===== config.mk =====
export PLATFORM = asap7
export DESIGN_NAME = countdown_timer
export DESIGN_NICKNAME = d
export VERILOG_FILES = /design/src/rtl/countdown_timer_pkg.sv /design/src/rtl/countdown_tc_detect.sv /design/src/rtl/countdown_timer.sv
export SDC_FILE = /design/constraint.sdc
export NUM_CORES = 1
export LEC_CHECK = 0
export ABC_AREA = 1
export CAP_MARGIN = 30
export CORE_UTILIZATION = 65
export CORNER = BC
export CTS_CLUSTER_SIZE = 20
export DETAILED_ROUTE_END_ITERATION = 8
export DONT_BUFFER_PORTS = 1
export PLACE_DENSITY = 0.84
export SLEW_MARGIN = 10
export SYNTH_ARGS = -nofsm -noshare
export SYNTH_HDL_FRONTEND = slang
export SYNTH_SLANG_ARGS = --single-unit

===== constraint.sdc =====
# times in ps, capacitances in fF
create_clock -name clk -period 250 [get_ports clk]
set_clock_uncertainty 5 [all_clocks]
set_input_delay 0 -clock clk [delete_from_list [all_inputs] [get_ports clk]]
set_output_delay 0 -clock clk [all_outputs]
set_load 3 [all_outputs]

===== src/rtl/countdown_timer_pkg.sv =====
// Shared types and defaults for the countdown timer block.
package countdown_timer_pkg;

   typedef enum logic [1:0] {
      IDLE = 2'd0,
      RUN  = 2'd1,
      DONE = 2'd2
   } state_t;

   localparam int unsigned DEFAULT_WIDTH = 4;

endpackage


===== src/rtl/countdown_tc_detect.sv =====
// Expiry detection: a running count at 1 that is enabled and not pre-empted by load.
module countdown_tc_detect
   import countdown_timer_pkg::*;
#(
   parameter int unsigned WIDTH = DEFAULT_WIDTH
) (
   input  state_t           state,
   input  logic             en,
   input  logic             load,
   input  logic [WIDTH-1:0] count,
   output logic             expire
);

   localparam logic [WIDTH-1:0] ONE = WIDTH'(1);

   always_comb begin
      expire = (state == RUN) && en && (count == ONE) && !load;
   end

endmodule


===== src/rtl/countdown_timer.sv =====
// Loadable down-counter with one-shot or auto-reload expiry and a registered terminal-count pulse.
module countdown_timer
   import countdown_timer_pkg::*;
#(
   parameter int unsigned WIDTH = DEFAULT_WIDTH
) (
   input  logic             clk,
   input  logic             reset,
   input  logic             load,
   input  logic [WIDTH-1:0] init,
   input  logic             en,
   input  logic             reload_mode,
   output logic [WIDTH-1:0] out,
   output logic             tc,
   output logic             busy,
   output logic             done
);

   localparam logic [WIDTH-1:0] ONE = WIDTH'(1);

   state_t           state;
   state_t           state_next;
   logic [WIDTH-1:0] reload_val;
   logic [WIDTH-1:0] reload_next;
   logic [WIDTH-1:0] out_next;
   logic             tc_next;
   logic             expire;

   countdown_tc_detect #(
      .WIDTH (WIDTH)
   ) u_tc_detect (
      .state  (state),
      .en     (en),
      .load   (load),
      .count  (out),
      .expire (expire)
   );

   always_ff @(posedge clk) begin
      if (reset) begin
         state      <= IDLE;
         out        <= '0;
         reload_val <= '0;
         tc         <= 1'b0;
         busy       <= 1'b0;
         done       <= 1'b0;
      end else begin
         state      <= state_next;
         out        <= out_next;
         reload_val <= reload_next;
         tc         <= tc_next;
         busy       <= (state_next == RUN);
         done       <= (state_next == DONE);
      end
   end

   // Priority: load, then expiry, then plain decrement; everything else holds.
   always_comb begin
      state_next  = state;
      out_next    = out;
      reload_next = reload_val;
      tc_next     = 1'b0;
      if (load) begin
         out_next    = init;
         reload_next = init;
         state_next  = (init != '0) ? RUN : IDLE;
      end else if (expire) begin
         tc_next = 1'b1;
         if (reload_mode) begin
            out_next = reload_val;
         end else begin
            out_next   = '0;
            state_next = DONE;
         end
      end else if ((state == RUN) && en && (out > ONE)) begin
         out_next = out - ONE;
      end
   end

endmodule


==> flow_metrics.env, run 1 <==
export IMPL_start_kind="flip-flop"
export IMPL_p_sw_frac=0.325
export IMPL_place_ws_ps=76.2
export IMPL_netlist_area_leader_share=0.329
export IMPL_area_growth_pct=24.7
export IMPL_maxCapViolCount=0
export IMPL_synth_nets=103
export IMPL_place_hpwl_um=141
export IMPL_clock_tree_root_cell="BUFx2"
export IMPL_end_kind="flip-flop"
export IMPL_hold_viol=0
export IMPL_async_flop_share=0
export IMPL_ir_drop_mv=4.34
export IMPL_drt_pass1_iterations=2
export IMPL_switching_power_uw=61.9
export IMPL_cts_tree="done"
export IMPL_cts_made_buffers=3
export IMPL_worst_setup_path_type="flip-flop to flip-flop"
export IMPL_drc_errors=0
export IMPL_grt_max_degree=14
export IMPL_layout_setup_ws_ps=67.5
export IMPL_worstSkewPairLatency_ps=31
export IMPL_worst_slew_pin_slew_ps=49.1
export IMPL_syn_area_per_cell_um2=0.123
export IMPL_clkTransAtPathRegs_ps=18
export IMPL_comb_power_share=0.286
export IMPL_vias=843
export IMPL_slew_viol_final=0
export IMPL_path_delay_family="flip-flops"
export IMPL_grt_pass1_wl_um=352
export IMPL_die_area_um2=38.6
export IMPL_power_density_nw_per_um2=13300
export IMPL_ys_types=20
export IMPL_yosys_area_top_type="DFFHQNx1"
export IMPL_post_drt_wl_per_cell_um=1.33
export IMPL_outcome="completed"
export IMPL_p_leak_nw=8.22
export IMPL_die_x_um=6.21
export IMPL_htree_levels=1
export IMPL_stdcell_area_um2=14.4
export IMPL_die_height_um=6.21
export IMPL_p_clk_frac=0.251
export IMPL_grt_overflow=0
export IMPL_portBuffers=0
export IMPL_via_per_inst=5.58
export IMPL_worst_ep_arrival_time_ps=202
export IMPL_tns_ps=0
export IMPL_min_path_type="primary input to flip-flop"
export IMPL_period_minus_slack_ps=183
export IMPL_grtUsageTotal=0.0769
export IMPL_dpl_cell_area_um2=12.3
export IMPL_cp_slowest_cell="DFFHQNx1"
export IMPL_fin_nets=131
export IMPL_finalCritPeriodShare=0.730
export IMPL_grt_pass1_vias=819
export IMPL_crit_buf_inv=3
export IMPL_ys_warn_count=1
export IMPL_ant_nets=0
export IMPL_num_fill_cells=65
export IMPL_dr_first_iter_drc_count=8
export IMPL_rsz0062_at_grt="no"
export IMPL_netlist_area_um2=11.5
export IMPL_intPower_uw=129
export IMPL_path_cells="INVx5, NAND2x2, NOR2x2, NAND3x1, OAI21x1, BUFx2, NOR2x1, BUFx2"
export IMPL_io_pin_count=16
export IMPL_core_area_um2=16.8
export IMPL_setup_viol=0
export IMPL_clock_sinks=13
export IMPL_antennaDiodeCount=0
export IMPL_ctsResizeCount=0
export IMPL_critPathMostFrequentCell="BUFx2"
export IMPL_seq_area_frac_synth=0.329
export IMPL_crit_required_ps=269
export IMPL_crit_fanout=4
export IMPL_drive_gt1_frac=0.438
export IMPL_wirelength_um=201
export IMPL_synth_area_top_cells="DFFHQNx1 (33%), AOI21x1 (9.1%), OAI21x1 (8.1%), NOR2x1 (7.6%), NAND2x1 (6.8%)"
export IMPL_synthCells=94
export IMPL_synth_seq_cells=13
export IMPL_crit_path_max_incr_delay_ps=58
export IMPL_row_count=15
export IMPL_yosys_most_used_dff="DFFHQNx1"
export IMPL_clockBufferDepth=2
export IMPL_slew_headroom=0.847
export IMPL_seqPwrFrac=0.463
export IMPL_initial_core_util=0.685
export IMPL_max_freq_mhz=5480
export IMPL_gp_congestion=0.498
==> sequential cells by signal, indices dropped and copies added (netlist names) <==
register and count:
out 4, reload_val 4, state 2, busy 1, done 1, tc 1
==> synthesized netlist by cell type, drive strengths merged, types with 4 or more instances <==
cell and number:
OAI21 8, AOI21 9, NAND2 12, OA21 4, AND2 7, DFFHQN 13
INV 17, NOR2 12
==> cell usage in the layout, fill, tap and decap left out <==
master / netlist / final
NAND2x1: 9 / 9
AND3x1: 2 / 2
XOR2x2: 2 / 2
NOR3x1: 2 / 2
INVx2: 4 / 4
NAND3x1: 2 / 2
NAND2x2: 3 / 3
NOR2x2: 2 / 2
INVx5: 1 / 1
AO21x1: 1 / 1
AO21x2: 1 / 1
AND2x2: 7 / 7
OA21x2: 4 / 4
INVx1: 12 / 12
NOR2x1: 10 / 10
AOI21x1: 9 / 9
DFFHQNx1: 13 / 13
BUFx2: 1 / 28
OAI21x1: 8 / 8
OR2x2: 1 / 1
==> repair_timing <==
item / CTS / global route
hold endpoints to repair: 13 / 0
hold buffers: 24 / 0
setup buffers: 0 / 0
==> power groups by stage <==
stage / clock network (mW) / logic [mW] / registers, mW
after detailed placement: 0 / 0.0437 / 0.0910
after global routing: 0.0496 / 0.0569 / 0.0885
after CTS: 0.0474 / 0.0544 / 0.0883
after global placement: 0 / 0.0434 / 0.0908
after floorplan: 0 / 0.0424 / 0.0906
final: 0.0478 / 0.0546 / 0.0882
==> per-layer routing <==
metal	vias to the layer above	track usage	wire length, µm
M6	0	0	0
M5	0	0.0360	9
M7	-	0	0
M4	10	0.0340	25
M1	346	-	-
M2	437	0.159	73
M3	50	0.148	94
==> cell type report <==
cell class,count,area [µm²],share of cell area
clock buffer,4,0.292,0.0203
timing repair buffer,24,1.75,0.122
tap,30,0.875,0.0609
multi-input combinational,63,6.81,0.474
inverter,17,0.860,0.0598
sequential,13,3.79,0.264
==> worst register-to-register path, delay by kind of cell (launching register included) <==
kind / cells / stage delay, ps
flops: 1 / 58
simple gates: 4 / 56
buf+inv: 3 / 47
compound gates: 1 / 11
==> path summary, 6_finish.rpt <==
path / cells after the start / startpoint / slack (ps) / end
worst min-delay path: 5 / init[2] / 2 / out[2]
worst max register to register: 8 / out[0] / 67 / busy
worst min register to register: 2 / reload_val[1] / 45 / reload_val[1]
worst max-delay path: 8 / out[0] / 67 / busy
==> through the flow <==
step	utilization	cells	total power [mW]	hold slack [ps]
after floorplan	-	94	0.133	-10.3
after global placement	0.732	123	0.134	-9.88
after detailed placement	0.732	123	0.135	-9.78
after CTS	0.854	151	0.190	0.688
after global routing	0.854	151	0.195	1.85
final	0.854	151	0.191	2.07
==> kinds of logic after synthesis <==
kind of cell | after synthesis | synth area share
simple gates | 38 | 0.339
compound gates | 23 | 0.224
buf+inv | 18 | 0.0809
flops | 13 | 0.329
xor+xnor | 2 | 0.0278
(Power assumes the default switching activity.)
==> run 2: changes to the inputs <==
Settings changed: ABC_AREA 1 to 0, CORE_UTILIZATION 65 to 60, PLACE_DENSITY 0.84 to 0.78.
Clock period 250 ps to 170 ps, I/O delays scaled along.
==> run 2 against run 1 <==
Effect of this change: the flow now finishes with violations (setup timing); cell count decreased by 8.6%; hold slack got worse by 0.43 ps; register-to-register slack got worse by 68 ps; core utilization decreased by 4.4 points; sequential power increased by 46%; final area decreased by 6.4%; total power increased by 43%; synthesized cell count decreased by 16%; combinational power increased by 30%; clock power increased by 51%.
==> flow_metrics.env, run 2 <==
export IMPL_clkTransAtPathRegs_ps=18
export IMPL_crit_required_ps=185
export IMPL_synthTopCellsByCount="DFFHQNx1 (13), INVx1 (12), OA21x2 (9)"
export IMPL_synth_xor_area_share=0.0309
export IMPL_place_hpwl_um=139
export IMPL_synthCells=79
export IMPL_grt_max_degree=18
export IMPL_worst_slew_pin_slew_ps=49.3
export IMPL_synth_seq_cells=13
export IMPL_ys_types=23
export IMPL_grtUsageTotal=0.0822
export IMPL_ys_warn_count=1
export IMPL_area_growth_pct=29.6
export IMPL_via_per_inst=6.14
export IMPL_final_common_cell="BUFx2"
export IMPL_grt_pass1_vias=808
export IMPL_layout_setup_ws_ps=-0.223
export IMPL_die_area_um2=37.9
export IMPL_clockBufferDepth=2
export IMPL_worst_r2r_cell_count=4
export IMPL_clock_tree_root_cell="BUFx2"
export IMPL_power_density_nw_per_um2=20200
export IMPL_min_delay_start="init[1]"
export IMPL_slew_headroom=0.846
export IMPL_drive_gt1_frac=0.509
export IMPL_async_flop_share=0
export IMPL_holdPathStages=4
export IMPL_worst_setup_path_type="flip-flop to flip-flop"
export IMPL_tns_ps=-0.223
export IMPL_max_freq_mhz=5870
export IMPL_synthSimpleGateAreaFrac=0.247
export IMPL_crit_path_max_incr_delay_ps=49
export IMPL_yosys_most_used_dff="DFFHQNx1"
export IMPL_path_delay_family="simple AND/OR/NAND/NOR gates"
export IMPL_finalCritPeriodShare=1.00
export IMPL_start_kind="flip-flop"
export IMPL_ant_nets=0
export IMPL_fin_nets=118
export IMPL_violations="setup timing"
export IMPL_grt_pass1_wl_um=356
export IMPL_crit_buf_inv=1
export IMPL_worstSkewPairLatency_ps=32
export IMPL_worst_ep_arrival_time_ps=185
export IMPL_slew_viol_final=0
export IMPL_maxCapViolCount=0
export IMPL_wirelength_um=228
export IMPL_initial_core_util=0.625
export IMPL_seq_area_frac_synth=0.365
export IMPL_crit_fanout=6
export IMPL_p_leak_nw=7.71
export IMPL_rsz0062_at_grt="yes"
export IMPL_portBuffers=0
export IMPL_die_x_um=6.16
export IMPL_hold_viol=0
export IMPL_die_height_um=6.16
export IMPL_synth_area_top_cells="DFFHQNx1 (37%), OA21x2 (8.8%), AOI211x1 (6.7%), AOI221x1 (5.9%), INVx1 (5.1%)"
export IMPL_setup_viol=1
export IMPL_drc_errors=0
export IMPL_most_common_layout_cells="BUFx2 (24), INVx1 (12), DFFHQNx1 (12)"
export IMPL_io_pin_count=16
export IMPL_synthAdderAreaFrac=0
export IMPL_gp_congestion=0.511
export IMPL_dr_first_iter_drc_count=3
export IMPL_ir_drop_mv=4.87
export IMPL_yosysMostFrequentCell="DFFHQNx1"
export IMPL_synth_comb_area_leader="compound AO/OA/AOI/OAI gates"
export IMPL_end_kind="flip-flop"
export IMPL_outcome="finished, violations left"
export IMPL_clock_sinks=13
export IMPL_timing_reg2reg_setup_slack_ps=-0.2
export IMPL_p_total_uw=272
export IMPL_htree_levels=1
export IMPL_cts_tree="done"
export IMPL_post_drt_wl_per_cell_um=1.65
export IMPL_hold_path_end="reload_val[1]"
export IMPL_vias=847
export IMPL_cts_made_buffers=3
export IMPL_syn_area_per_cell_um2=0.131
export IMPL_reg_largest_list="out: 4 flops, reload_val: 4 flops, state: 2 flops"
export IMPL_core_area_um2=16.6
export IMPL_row_count=15
export IMPL_rr_startpoint="out[3]"
export IMPL_yosys_area_top_type="DFFHQNx1"
export IMPL_synth_compound_area_frac=0.258
export IMPL_period_minus_slack_ps=170
export IMPL_antennaDiodeCount=0
export IMPL_num_fill_cells=66
export IMPL_r2r_end="out[2]"
export IMPL_path_cells="INVx2, OR5x1, OR4x1, AOI221x1"
export IMPL_grt_overflow=0
export IMPL_min_path_type="primary input to flip-flop"
export IMPL_cp_slowest_cell="DFFHQNx1"
export IMPL_netlist_area_um2=10.4
export IMPL_netlist_area_leader_share=0.365
export IMPL_synth_nets=88
export IMPL_drt_pass1_iterations=2
## run 2: metal layers
layer	GRT usage	up-vias	wire, µm
M1	-	330	-
M2	0.153	431	74
M3	0.173	69	117
M4	0.0378	17	23
M5	0.0376	0	12
M6	0	0	0
M7	0	-	0
## run 2: report_power, final
part	leakage, nW	internal (mW)	switching, mW	total, mW
combinational	5.40	0.0371	0.0338	0.0709
sequential	2.14	0.122	0.00666	0.129
clock	0.174	0.0313	0.0409	0.0723
total	7.71	0.191	0.0814	0.272
## run 2: repair_timing
| action | in CTS | in global routing |
|---|---|---|
| endpoints found under the setup margin | 0 | 2 |
| hold buffers | 20 | 0 |
| setup buffers | 0 | 2 |
| hold endpoints to repair | 13 | 0 |
| gates resized for setup | 0 | 1 |
## run 2: layout make-up
type / count / area, µm² / area share
well taps: 30 / 0.875 / 0.0650
clock buffers: 4 / 0.292 / 0.0217
flip-flops and latches: 13 / 3.81 / 0.283
multi-input cells: 48 / 5.57 / 0.414
repair buffers: 30 / 2.33 / 0.173
inverters: 13 / 0.583 / 0.0433
## run 2: how the worst max path moves through the flow
stage,end,start,cells past startpoint
4_1_cts,out[2],out[1],4
3_5_place_dp,busy,out[1],4
2_1_floorplan,busy,out[2],4
5_1_grt,out[2],out[3],4
6_report,out[2],out[3],4
3_3_place_gp,out[2],out[1],4
## run 2: cell families (layout without fill, tap and decap cells)
| group | after synthesis | in the layout |
|---|---|---|
| XOR/XNOR | 2 | 2 |
| AND/OR/NAND/NOR | 27 | 27 |
| flip-flops | 13 | 13 |
| buffers and inverters | 18 | 47 |
| AO/OA/AOI/OAI | 19 | 19 |
## run 2: worst reg2reg max path: stages, from the launching register on
cell and delay, ps:
DFFHQNx1 49, INVx2 9, OR5x1 47, OR4x1 33
AOI221x1 15
## run 2: per-stage QoR
step                      area (µm²)  utilization  setup slack [ps]  hold slack, ps  cells
after floorplan                 10.4            -              7.55            10.7     79
after global placement          11.5        0.693              8.38           -8.96    112
after detailed placement        11.5        0.693              5.86           -8.86    112
after CTS                       13.3        0.798              1.71           0.185    136
after global routing            13.5        0.810             -3.69           0.503    138
final                           13.5        0.810            -0.223            1.64    138
==> run 3: changes to the inputs <==
Settings changed: SYNTH_HIERARCHICAL set to 1, SYNTH_MINIMUM_KEEP_SIZE set to 0.
==> run 3 against run 2 <==
Effect of this change: the flow still finishes with violations (setup timing); total power grew 9.0%; combinational power grew 36%; global-route usage grew 1.4 points; clock-buffer cell count is the same; area after synthesis grew 5.1%; fmax shrank 15%; hold slack lost 0.37 ps; via count grew 30%; clock power shrank 1%.
==> flow_metrics.env, run 3 <==
export IMPL_outcome="finished, violations left"
export IMPL_violations="setup timing"
export IMPL_yosys_most_used_dff="DFFHQNx1"
export IMPL_holdPathStages=4
export IMPL_clockBufferDepth=2
export IMPL_drc_errors=0
export IMPL_grtUsageTotal=0.0967
export IMPL_synth_nets=98
export IMPL_timing_reg2reg_setup_slack_ps=-31
export IMPL_synth_area_top_cells="DFFHQNx1 (35%), INVx1 (7.2%), OA21x2 (6.6%), OA211x2 (5.3%), NAND3x1 (4.4%)"
export IMPL_die_x_um=6.26
export IMPL_yosys_area_top_type="DFFHQNx1"
export IMPL_grt_pass1_wl_um=436
export IMPL_max_freq_mhz=4980
export IMPL_multi_input_area_um2=5.79
export IMPL_die_height_um=6.26
export IMPL_layout_setup_ws_ps=-30.9
export IMPL_clkTransAtPathRegs_ps=18
export IMPL_period_minus_slack_ps=201
export IMPL_seq_area_frac_synth=0.348
export IMPL_synth_seq_cells=13
export IMPL_antennaDiodeCount=0
export IMPL_rsz0062_at_grt="yes"
export IMPL_end_kind="flip-flop"
export IMPL_async_flop_share=0
export IMPL_worst_slew_pin_slew_ps=29.7
export IMPL_reg_largest_list="out: 4 flops, reload_val: 4 flops, state: 2 flops"
export IMPL_area_growth_pct=43.8
export IMPL_worst_setup_path_type="flip-flop to flip-flop"
export IMPL_htree_levels=1
export IMPL_drive_gt1_frac=0.594
export IMPL_syn_area_per_cell_um2=0.123
export IMPL_setup_viol=8
export IMPL_most_common_layout_cells="BUFx2 (36), BUFx3 (16), INVx1 (13)"
export IMPL_yosysMostFrequentCell="INVx1"
export IMPL_p_total_uw=297
export IMPL_num_fill_cells=54
export IMPL_crit_path_end="out[1]"
export IMPL_crit_fanout=5
export IMPL_wirelength_um=354
export IMPL_slew_headroom=0.907
export IMPL_grt_overflow=0
export IMPL_min_path_type="primary input to flip-flop"
export IMPL_p_leak_nw=9.67
export IMPL_place_hpwl_um=153
export IMPL_worst_r2r_cell_count=9
export IMPL_clock_sinks=13
export IMPL_drt_pass1_iterations=3
export IMPL_fin_nets=148
export IMPL_cts_made_buffers=3
export IMPL_core_area_um2=17.1
export IMPL_r2r_end="out[1]"
export IMPL_stdcell_area_um2=15.7
export IMPL_seq_area_um2=3.82
export IMPL_initial_core_util=0.639
export IMPL_via_per_inst=6.53
export IMPL_finish_utilization=0.920
export IMPL_ys_warn_count=33
export IMPL_netlist_area_leader_share=0.348
export IMPL_portBuffers=0
export IMPL_final_cells=168
export IMPL_grt_max_degree=16
export IMPL_slew_viol_final=0
export IMPL_synthTopCellsByCount="INVx1 (18), DFFHQNx1 (13), OA21x2 (7)"
export IMPL_finalCritPeriodShare=1.18
export IMPL_worstSkewPairLatency_ps=32
export IMPL_vias=1097
export IMPL_cts_tree="done"
export IMPL_die_area_um2=39.2
export IMPL_worst_ep_arrival_time_ps=221
export IMPL_crit_start="state[0]"
export IMPL_ant_nets=0
export IMPL_dpl_cell_count=131
export IMPL_dpl_cell_area_um2=12.9
export IMPL_place_ws_ps=-24.1
export IMPL_io_pin_count=16
export IMPL_maxCapViolCount=0
export IMPL_start_kind="flip-flop"
export IMPL_row_count=15
export IMPL_final_common_cell="BUFx2"
export IMPL_synthCells=89
export IMPL_power_density_nw_per_um2=18900
export IMPL_grt_pass1_vias=996
export IMPL_crit_required_ps=190
export IMPL_rr_startpoint="state[0]"
export IMPL_clock_tree_root_cell="BUFx2"
export IMPL_netlist_area_um2=10.9
export IMPL_ir_drop_mv=5.86
export IMPL_dr_first_iter_drc_count=9
export IMPL_ys_types=27
export IMPL_post_drt_wl_per_cell_um=2.11
export IMPL_gp_congestion=0.501
export IMPL_hold_viol=0
-- run 3: per-stage QoR --
| step | hold WS, ps | setup TNS, ps |
|---|---|---|
| 6_report | 1.28 | -207 |
| 5_1_grt | -2.18 | -233 |
| 4_1_cts | -32.5 | -93.1 |
| 3_5_place_dp | -9.35 | -124 |
| 3_3_place_gp | -9.67 | -101 |
| 2_1_floorplan | -10.3 | -195 |
-- run 3: kinds of logic after synthesis --
logic type,synth area share
compound gates,0.297
simple gates,0.234
flops,0.348
buf+inv,0.122
-- run 3: worst max-delay path, stage by stage, from the launching register on --
cell and delay, ps:
DFFHQNx1 40, INVx1 13, INVx1 8, OR4x1 28, NOR2x1 18, BUFx3 19
NOR2x2 8, AO32x1 25, OAI21x1 9, AND3x1 18
-- run 3: final cells by class --
type | count | share of cell area
Clock buffer | 4 | 0.0186
Inverter | 20 | 0.0660
Multi-Input combinational cell | 52 | 0.369
Sequential cell | 13 | 0.243
Tap cell | 30 | 0.0558
Timing Repair Buffer | 49 | 0.247
-- run 3: power by group --
part	leakage, nW	internal [mW]	switching (mW)	total (mW)
clock network	0.174	0.0313	0.0403	0.0716
logic	7.32	0.0499	0.0467	0.0966
registers	2.18	0.124	0.00484	0.129
total	9.67	0.205	0.0918	0.297
-- run 3: repair_timing --
| item | 4_1_cts | 5_1_grt |
|---|---|---|
| gates resized for setup | 1 | 1 |
| endpoints found under the hold margin | 13 | 8 |
| setup endpoints to repair | 7 | 9 |
| setup buffers | 0 | 1 |
| pin swaps | 7 | 3 |
| gates cloned | 0 | 0 |
| hold buffers | 22 | 11 |
-- run 3: worst min-delay path by stage --
stage	startpoint	to	slack (ps)
global placement	reset	reload_val[3]	-10
finish	load	tc	1
floorplan	reset	reload_val[3]	-10
global route	load	tc	-2
detailed placement	reset	reload_val[3]	-9
CTS	load	busy	-32
-- run 3: metal layers --
layer | track usage | wire length, µm | vias to the layer above
M6 | 0 | 0 | 0
M5 | 0.0665 | 22 | 0
M4 | 0.0348 | 55 | 23
M2 | 0.179 | 93 | 551
M7 | 0 | 0 | -
M1 | - | - | 401
M3 | 0.195 | 182 | 122
